## src/rtl/johnson_step_ctrl.sv

```systemverilog
// Command-driven forward/reverse stepper for a WIDTH-bit Johnson counter,
// with preset load and a latched fault state on any non-Johnson code.
module johnson_step_ctrl #(
  parameter int WIDTH = 4,
  parameter int CNT_W = 8
) (
  input  logic             clock,
  input  logic             reset,
  input  logic             cmd_valid,
  output logic             cmd_ready,
  input  logic [CNT_W-1:0] cmd_steps,
  input  logic             cmd_dir,
  input  logic             load_valid,
  input  logic [WIDTH-1:0] load_value,
  input  logic             abort,
  input  logic             fault_clear,
  output logic [WIDTH-1:0] counter_state,
  output logic             busy,
  output logic             done,
  output logic             fault
);

  typedef enum logic [1:0] {
    ST_IDLE  = 2'd0,
    ST_RUN   = 2'd1,
    ST_FAULT = 2'd2
  } state_t;

  localparam logic [CNT_W-1:0] CNT_ZERO = {CNT_W{1'b0}};
  localparam logic [CNT_W-1:0] CNT_ONE  = {{(CNT_W-1){1'b0}}, 1'b1};
  localparam logic [WIDTH-1:0] CNT_MASK = {1'b0, {(WIDTH-1){1'b1}}};
  localparam logic [WIDTH-1:0] W_ONE    = {{(WIDTH-1){1'b0}}, 1'b1};

  // Legal Johnson code: at most one transition between adjacent bits (not circular).
  function automatic logic is_johnson(input logic [WIDTH-1:0] v);
    logic [WIDTH-1:0] diff;
    diff = (v ^ {1'b0, v[WIDTH-1:1]}) & CNT_MASK;
    return ((diff & (diff - W_ONE)) == {WIDTH{1'b0}});
  endfunction

  function automatic logic [WIDTH-1:0] fwd_step(input logic [WIDTH-1:0] v);
    return {v[WIDTH-2:0], ~v[WIDTH-1]};
  endfunction

  function automatic logic [WIDTH-1:0] rev_step(input logic [WIDTH-1:0] v);
    return {~v[0], v[WIDTH-1:1]};
  endfunction

  state_t           state_r;
  logic [WIDTH-1:0] counter_r;
  logic [CNT_W-1:0] remaining_r;
  logic             dir_r;
  logic             done_r;

  logic             counter_legal_s;
  logic             load_legal_s;
  logic [WIDTH-1:0] step_val_s;

  // Next counter value in the latched direction plus legality of current and preset codes.
  always_comb begin
    counter_legal_s = is_johnson(counter_r);
    load_legal_s    = is_johnson(load_value);
    if (dir_r) begin
      step_val_s = rev_step(counter_r);
    end else begin
      step_val_s = fwd_step(counter_r);
    end
  end

  assign cmd_ready     = (state_r == ST_IDLE) && !load_valid;
  assign counter_state = counter_r;
  assign busy          = (state_r == ST_RUN);
  assign fault         = (state_r == ST_FAULT);
  assign done          = done_r;

  // Sequencer: command accept, stepping, abort, preset load and fault latch.
  always_ff @(posedge clock or negedge reset) begin
    if (!reset) begin
      state_r     <= ST_IDLE;
      counter_r   <= {WIDTH{1'b0}};
      remaining_r <= CNT_ZERO;
      dir_r       <= 1'b0;
      done_r      <= 1'b0;
    end else begin
      done_r <= 1'b0;
      case (state_r)
        ST_IDLE: begin
          if (!counter_legal_s) begin
            state_r <= ST_FAULT;
          end else if (load_valid) begin
            // An illegal preset is still loaded so the offending code stays visible.
            counter_r <= load_value;
            state_r   <= load_legal_s ? ST_IDLE : ST_FAULT;
          end else if (cmd_valid) begin
            if (cmd_steps == CNT_ZERO) begin
              done_r <= 1'b1;
            end else begin
              remaining_r <= cmd_steps;
              dir_r       <= cmd_dir;
              state_r     <= ST_RUN;
            end
          end else begin
            state_r <= ST_IDLE;
          end
        end
        ST_RUN: begin
          if (!counter_legal_s) begin
            state_r <= ST_FAULT;
          end else if (abort) begin
            remaining_r <= CNT_ZERO;
            state_r     <= ST_IDLE;
          end else begin
            counter_r   <= step_val_s;
            remaining_r <= remaining_r - CNT_ONE;
            if (remaining_r == CNT_ONE) begin
              state_r <= ST_IDLE;
              done_r  <= 1'b1;
            end else begin
              state_r <= ST_RUN;
            end
          end
        end
        ST_FAULT: begin
          if (fault_clear) begin
            counter_r <= {WIDTH{1'b0}};
            state_r   <= ST_IDLE;
          end else begin
            state_r <= ST_FAULT;
          end
        end
        default: begin
          state_r <= ST_FAULT;
        end
      endcase
    end
  end

endmodule

```

## config.mk

```make
export PLATFORM = ihp-sg13g2
export DESIGN_NAME = johnson_step_ctrl
export DESIGN_NICKNAME = d
export VERILOG_FILES = /design/src/rtl/johnson_step_ctrl.sv
export SDC_FILE = /design/constraint.sdc
export NUM_CORES = 1
export LEC_CHECK = 0
export BUFFER_PORTS_ARGS = -buffer_cell sg13g2_buf_2
export CAP_MARGIN = 10
export CORE_UTILIZATION = 30
export DETAILED_ROUTE_END_ITERATION = 16
export PLACE_DENSITY_LB_ADDON = 0.2
export SLEW_MARGIN = 10
export SYNTH_ARGS = -nofsm -noshare
export SYNTH_HDL_FRONTEND = slang
export SYNTH_SLANG_ARGS = --single-unit
export TNS_END_PERCENT = 100
```

## constraint.sdc

```tcl
create_clock -name clock -period 1.6 [get_ports clock]
set_clock_uncertainty 0.1 [all_clocks]
set_input_delay 0 -clock clock [delete_from_list [all_inputs] [get_ports clock]]
set_output_delay 0 -clock clock [all_outputs]
set_load 0.03 [all_outputs]
```

Word level (Yosys, flattened, before mapping)
Index checks and enable logic that the tools add are counted.
{ "op_classes": {"addsub": 3, "n_mul": 0, "div_mod_pow": 0, "magnitude_cmp": 0, "n_eq_ne": 12, "shift": 0, "muxes": 32, "bitwise": 8, "reduce_logical": 11} }
{ "op_table": {"columns": ["op", "count"], "rows": [
  ["$mux W8", 6],
  ["$mux W4", 6],
  ["$pmux W8 S2", 1],
  ["$mux W2", 7],
  ["$ne A2 B2 Y1 const B", 7],
  ["$pmux W4 S3", 1],
  ["$reduce_and A6 Y1", 2],
  ["$mux W1", 9],
  ["$and A3 B4 Y4", 2],
  ["$eq A8 B1 Y1 const B", 1],
  ["$logic_not A4 Y1", 2],
  ["$logic_not A8 Y1", 1],
  ["$sub A3 B1 Y4 const B", 2],
  ["$sub A8 B1 Y8 const B", 1],
  ["$pmux W2 S3", 1],
  ["$xor A3 B3 Y3", 2],
  ["$ne A5 B5 Y1 const B", 1],
  ["$reduce_and A5 Y1", 1],
  ["$not A1 Y1", 4],
  ["$reduce_bool A3 Y1", 1],
  ["$eq A2 B1 Y1 const B", 1],
  ["$eq A2 B2 Y1 const B", 1],
  ["$logic_not A2 Y1", 1],
  ["$ne A2 B1 Y1 const B", 1],
  ["4 further kinds", 4]
]} }
{ "totals": {"register_bits": 16, "latch_bits": 0, "ramBits": 0, "mem_bits_ro": 0, "in_bits": 19, "out_inout_bits": 8, "wordCells": 71, "n_memories": 0} }

Logic depth before layout (Yosys ltp)
Gate-level depths: netlist (run 1).
{ "depth": {"word_depth": 8, "mapped_depth": 7, "mapped_depth_nobuf": 5} }

Worst setup path after synthesis (run 1)
No wires, ideal clock.
{ "synth_path": {"kind": "register to register", "from": "reg state_r[1]", "to": "reg counter_r[1] (netlist: counter_state[1])", "setup_time_ps": 123, "arrival_time_ps": 1028, "path_slack_ps": 349, "stages_incl_launch_ff": 6, "synth_period_minus_slack_ps": 1251, "path_cell_list": "dfrbpq_1 > buf_2 > nor2b_1 > and2_1 > a21o_1 > mux2_1"} }
{ "synth_between": {"elab_chain_len": 3, "word_cells_on_any_way": 11} }
{ "synth_rtl": {"columns": ["item", "line", "rtl"], "rows": [
  ["start: declaration", "49", "state_t state_r;"],
  ["start signal: assignment", "93", "state_r <= load_legal_s ? ST_IDLE : ST_FAULT;"],
  ["$eq A2 B2 Y1 (*)", null, null],
  ["named net fault", "20", "output logic fault"],
  ["$ne A2 B2 Y1 (no source line) or $reduce_bool A3 Y1 (tied branches)", null, null],
  ["$reduce_and A6 Y1 (no source line)", null, null],
  ["end signal: assignment", "80", "counter_r <= {WIDTH{1'b0}};"],
  ["end signal: assignment", "92", "counter_r <= load_value;"],
  ["end signal: assignment", "113", "counter_r <= step_val_s;"],
  ["end: declaration", "50", "logic [WIDTH-1:0] counter_r;"]
]} }
Mark *: on every way through the listed nets, which the timed path passes. The rest lies on a longest branch.
A chain may end at the register's enable or synchronous reset.

Worst setup path in the final report (run 1)
{ "layout_path": {"from": "reg counter_r[1] (netlist: counter_state[1])", "to": "reg state_r[1]"} }
{ "layout_between": {"elab_chain_len": 6, "word_cells_on_any_way": 8} }
{ "layout_rtl": {"columns": ["item", "line", "rtl"], "rows": [
  ["$xor A3 B3 Y3 (*)", "37", "diff = (v ^ {1'b0, v[WIDTH-1:1]}) & CNT_MASK;"],
  ["$sub A3 B1 Y4", "38", "return ((diff & (diff - W_ONE)) == {WIDTH{1'b0}});"],
  ["$and A3 B4 Y4 (*)", "38", null],
  ["$logic_not A4 Y1 (*)", "38", null],
  ["$mux W2, on equally long branches", "107, 88", null],
  ["$pmux W2 S3", "86", "case (state_r)"]
]} }
Mark *: on every way between the ends. The rest lies on a longest branch, timed or not.

==> results by group, run 1 <==
Run status
  • Outcome: finished clean

Cells and area
  • Final non-filler cell total: 188
  • Area Growth Syn to Fin: 25.93%
  • Final layout net count: 209
  • Antenna cells: 0
  • Layout fillers: 424
  • Share of layout cells above drive strength 1: 0.2021

Synth
  • Syn avg cell area: 14.54 sq um
  • Synth top area share: 0.3823
  • Post-Syn Instances: 141
  • Net count after synthesis: 160
  • Synth cell types: 27
  • Seq/Total Area, Yosys: 0.3823
  • Synth Warn #: 1
  • Area contributors post-synth: dfrbpq_1 38%, mux2_1 8.0%, a21oi_1 5.8%, o21ai_1 4.9%, nor2_1 4.6%
  • Synthesized area: 2050 sq um
  • Biggest area consumer among synthesized cells: dfrbpq_1
  • Flops & latches, synth: 16

Route
  • DR WL/cell: 23.62 um
  • DRT Wirelength: 4.440 mm
  • Antenna Nets Post-Route: 0
  • Via density: 6.144
  • DR iter-0 viols: 47
  • 1st-pass router iterations: 4
  • Vias: 1155
  • Drc violations: 0

Global route
  • Antenna violations before repair: 0
  • Largest net degree at the start of global routing: 9
  • Gr usage total: 0.04527
  • GRT overflow: 0
  • Vias in the first global route: 1121
  • First-pass GRT wire length: 6.998 mm

Placed design
  • RD Place Congestion: 0.4534
  • Dpl hpwl: 3.456 mm
  • PortBufs: 26
  • Dpl cells: 169

Clock tree
  • CTS tree: built
  • CTS Buf Count: 5
  • Root Buffer: buf_4
  • Hold bufs inserted after CTS: 14
  • CTS clock-pin slew for the worst setup and hold paths: 0.04 ns
  • CTS resizes: 0
  • Sink Count: 16
  • Htree depth: 2
  • Bufs on Longest Clock Path: 2
  • Setup Buffers After CTS: 0
  • Clock Latency Late Sink: 0.18 ns

Power and ir drop
  • Switching pwr: 0.5465 mW
  • PwrDens: 671.2 nW/um^2
  • Part of the power in registers: 0.508
  • Net Sw Frac: 0.3154
  • Lkg Pwr: 258.7 nW
  • Clock power frac: 0.117
  • Max IR drop VDD: 4.791 mV
  • Combinational Power Share: 0.375
  • P_int: 1.186 mW

Timing
  • Max-fanout violation count: 0
  • Relative slew slack: 0.8619
  • Slew Limit Fails: 0
  • Fin. Hold Viols: 0
  • Final min period: 1.353 ns
  • Max Clock Freq: 739.1 MHz
  • Slew of the pin with the lowest slew margin: 0.3462 ns
  • Setup TNS Final: 0 ns
  • Final setup viols: 0
  • Hold Slack: 0.01074 ns
  • RSZ-0062 raised after global routing: false
  • Tcrit/Tclk final: 0.8456

Die
  • IO Pins: 27
  • Core Area: 6516 sq um
  • Core Rows: 21
  • Chip height: 117.7 um
  • Die area: 13850 sq um
  • Well Taps: 0
  • Die Wd: 117.7 um
  • Starting Density: 0.3147

Setup path
  • Crit path DAT: 1.32 ns
  • Crit Path Max Fanout: 8
  • Cell family with most CP delay: buffers and inverters
  • Max incr delay on CP: 0.38 ns
  • Worst EP required: 1.56 ns
  • Crit-path cells: and2_1, o21ai_1, nand2_2, a21oi_1, dlygate4sd3_1
  • CP Launch Type: flop
  • Worst Path Buf+Inv: 1
  • Kind of critical path: reg2reg
  • Worst setup EP type: flop
  • Slowest cell on the critical path: dlygate4sd3_1

Flow run
  • Maxcap violations: 0

Worst hold path
  • Hold Crit Class: in2reg
==> synth_stat cells <==
cell      count
and2_1        5
nor3_1        8
nor4_1        2
nand4_1       2
o21ai_1      11
a21o_2        1
a22oi_1       5
nor4_2        3
nand2_2       1
and3_1        1
nor2_2        1
a221oi_1      1
nor2_1       13
a21o_1        6
or2_1         3
nand2_1       6
nand2b_1      4
inv_1         7
nand3_1       8
nor2b_1       9
or3_1         1
buf_1         1
dfrbpq_1     16
buf_2         3
a21oi_1      13
buf_8         1
mux2_1        9
==> sequential cells by signal, summed over array words and instances, names as in the netlist <==
register       flops
state_r            2
remaining_r        8
counter_state      4
dir_r              1
done               1
==> layer usage <==
layer	wire (um)	GRT usage	up-vias
Metal1	-	-	612
Metal2	2548	0.1254	507
Metal3	1693	0.06374	34
Metal4	193	0	2
Metal5	5	0	-
==> worst reg2reg max path: stages (launching register included) <==
cell and delay [ns]:
dfrbpq_1 0.24, and2_1 0.12, o21ai_1 0.16, nand2_2 0.14, a21oi_1 0.10, dlygate4sd3_1 0.38
==> power by group through the flow <==
stage,combinational (mW),sequential (mW),clock [mW]
after global placement,0.611,0.884,0
final,0.649,0.880,0.204
after CTS,0.645,0.881,0.211
after detailed placement,0.604,0.888,0
after global routing,0.707,0.901,0.228
after floorplan,0.444,0.880,0
==> per-stage QoR <==
stage | setup WS, ns | utilization | cell area (sq um) | total power [mW]
after floorplan | 0.3489 | - | 2050 | 1.325
after global placement | 0.3270 | 0.3500 | 2281 | 1.495
after detailed placement | 0.3061 | 0.3500 | 2281 | 1.492
after CTS | 0.2701 | 0.3963 | 2582 | 1.738
after global routing | 0.1422 | 0.3963 | 2582 | 1.836
final | 0.2470 | 0.3963 | 2582 | 1.733
==> worst paths after layout <==
check / startpoint / to / slack (ns) / depth (start not counted)
worst min-delay path: cmd_steps[2] / remaining_r[2] / 0.01 / 4
worst max register to register: counter_state[1] / state_r[1] / 0.25 / 5
worst max-delay path: counter_state[1] / state_r[1] / 0.25 / 5
max in group asynchronous: reset / state_r[0] / 0.87 / 3
min in group asynchronous: reset / remaining_r[0] / 0.26 / 2
worst min register to register: remaining_r[7] / remaining_r[7] / 0.24 / 2
==> cell usage in the layout, fill, tap and decap left out, drive strengths merged, types with 7 or more instances in the layout <==
master,instances
mux2,9
nand2,7
buf,38
inv,7
dfrbpq,16
nand3,8
a21o,7
nor2b,9
o21ai,11
nor3,8
dlygate4sd3,14
nor2,14
a21oi,13
==> kinds of logic (layout without fill, tap and decap cells) <==
group | Yosys count | in the layout | synth area share
AO/OA/AOI/OAI | 37 | 37 | 0.1840
buffers and inverters | 12 | 59 | 0.04691
flip-flops | 16 | 16 | 0.3823
multiplexers | 9 | 9 | 0.07965
AND/OR/NAND/NOR | 67 | 67 | 0.3071
==> cell type report <==
type,instances,area [sq um],area share
Multi-Input combinational cell,113,1170,0.4533
Sequential cell,16,783.8,0.3036
Timing Repair Buffer,47,517.1,0.2003
Clock buffer,5,72.58,0.02811
Inverter,7,38.10,0.01476
Note: power is estimated with default switching activity, not from simulation.
==> run 2, diff against run 1 <==
- clock period: 1.6 -> 1.4 ns (I/O delays scaled with it)
==> results by group, run 2 (synthesis results as in run 1) <==
Setup path
  • Crit path DAT: 1.27 ns
  • CP Launch Type: input pin
  • Kind of critical path: in2reg
  • Worst EP required: 1.35 ns
  • Crit Path Max Fanout: 2
  • Worst setup EP type: flop

Timing
  • RSZ-0062 raised after global routing: false
  • Tcrit/Tclk final: 0.9453
  • Slew Limit Fails: 0
  • Relative slew slack: 0.8624
  • Max Clock Freq: 755.6 MHz
  • Max-fanout violation count: 0
  • Final setup viols: 0
  • Fin. Hold Viols: 0
  • Setup ws final: 0.07656 ns
  • Hold Slack: 0.02675 ns
  • Setup TNS Final: 0 ns
  • Final min period: 1.323 ns
  • Slew of the pin with the lowest slew margin: 0.3449 ns

Global route
  • Vias in the first global route: 1183
  • GR Util Metal4: 0
  • GRT busiest layer: Metal2
  • Gr usage total: 0.04682
  • GR Util Metal2: 0.1275
  • Largest net degree at the start of global routing: 9
  • GRT overflow: 0
  • First-pass GRT wire length: 7.272 mm
  • Antenna violations before repair: 0
  • Metal3 usage: 0.06761

Die
  • Die area: 13850 sq um
  • Starting Density: 0.3147
  • Core Rows: 21
  • IO Pins: 27
  • Well Taps: 0
  • Die Wd: 117.7 um
  • Core Area: 6516 sq um
  • Chip height: 117.7 um

Power and ir drop
  • Max IR drop VDD: 4.395 mV
  • Lkg Pwr: 254.6 nW
  • Total power: 1.993 mW
  • PwrDens: 767.2 nW/um^2

Cells and area
  • Most common cell after layout, fill and taps aside: buf_2
  • Post-layout util: 0.3988
  • Antenna cells: 0
  • Area Growth Syn to Fin: 26.73%
  • Max reg flops: 8
  • Top reg by flops: remaining_r
  • Layout fillers: 437
  • Most frequent cells in the layout: 26 x buf_2, 14 x dfrbpq_1, 14 x dlygate4sd3_1
  • Final non-filler cell total: 190
  • Share of layout cells above drive strength 1: 0.2053
  • Final layout net count: 211
  • Fin area: 2598 sq um

Placed design
  • PortBufs: 26
  • Placed cell area: 2293 sq um
  • Pre-CTS worst setup slack: 0.1583 ns
  • Dpl cells: 171
  • RD Place Congestion: 0.4539
  • Dpl hpwl: 3.496 mm

Clock tree
  • Htree depth: 2
  • Bufs on Longest Clock Path: 2
  • Root Buffer: buf_4
  • CTS clock-pin slew for the worst setup and hold paths: 0.04 ns
  • CTS tree: built
  • Sink Count: 16
  • Clock Latency Late Sink: 0.18 ns
  • CTS Buf Count: 5

Route
  • DRT Wirelength: 4.484 mm
  • Drc violations: 0
  • DR WL/cell: 23.60 um
  • Via density: 6.042
  • Vias: 1148
  • Antenna Nets Post-Route: 0
  • 1st-pass router iterations: 4
  • DR iter-0 viols: 48

Run status
  • Outcome: finished clean

Worst hold path
  • Hold Crit Class: in2reg

Flow run
  • Maxcap violations: 0
run 2: cell count changes in the layout (fill, tap and decap cells not counted), sizes merged:
cell	before	now
buf	38	40
run 2: what timing repair did:
| item | 4_1_cts | 5_1_grt |
|---|---|---|
| setup buffers | 0 | 1 |
| hold buffers | 14 | 0 |
| setup endpoints to repair | 0 | 1 |
| hold endpoints to repair | 10 | 0 |
| resized for setup | 0 | 2 |
run 2: area by class of cell:
type	instances	area [sq um]	area share
Clock buffer	5	72.58	0.02793
Inverter	7	38.10	0.01466
Multi-Input combinational cell	113	1170	0.4504
Sequential cell	16	787.5	0.3031
Timing Repair Buffer	49	529.8	0.2039
run 2: worst max-delay path, stage by stage:
cell and delay [ns]:
dlygate4sd3_1 0.36, buf_2 0.09, nor4_2 0.17, dlygate4sd3_1 0.41, nand4_1 0.13, a22oi_1 0.11
run 2: layer usage:
metal | up-vias | wire length, um
Metal5 | - | 0
Metal4 | 0 | 173
Metal3 | 26 | 1751
Metal2 | 507 | 2559
Metal1 | 615 | -
run 2: path summary, 6_finish.rpt:
| path | start | to | slack [ns] | cells after the start |
|---|---|---|---|---|
| min reg2reg | remaining_r[7] | remaining_r[7] | 0.23 | 2 |
| max reg2reg | counter_state[2] | state_r[1] | 0.11 | 5 |
| min in group asynchronous | reset | remaining_r[0] | 0.25 | 2 |
| max | cmd_steps[6] | done | 0.08 | 6 |
| max in group asynchronous | reset | state_r[1] | 0.65 | 3 |
| min | cmd_steps[5] | remaining_r[5] | 0.03 | 3 |
run 2: where the power goes:
group          switching, mW  internal [mW]  total (mW)
Combinational          0.391          0.355       0.746
Clock                  0.107          0.131       0.238
Sequential             0.132          0.877        1.01
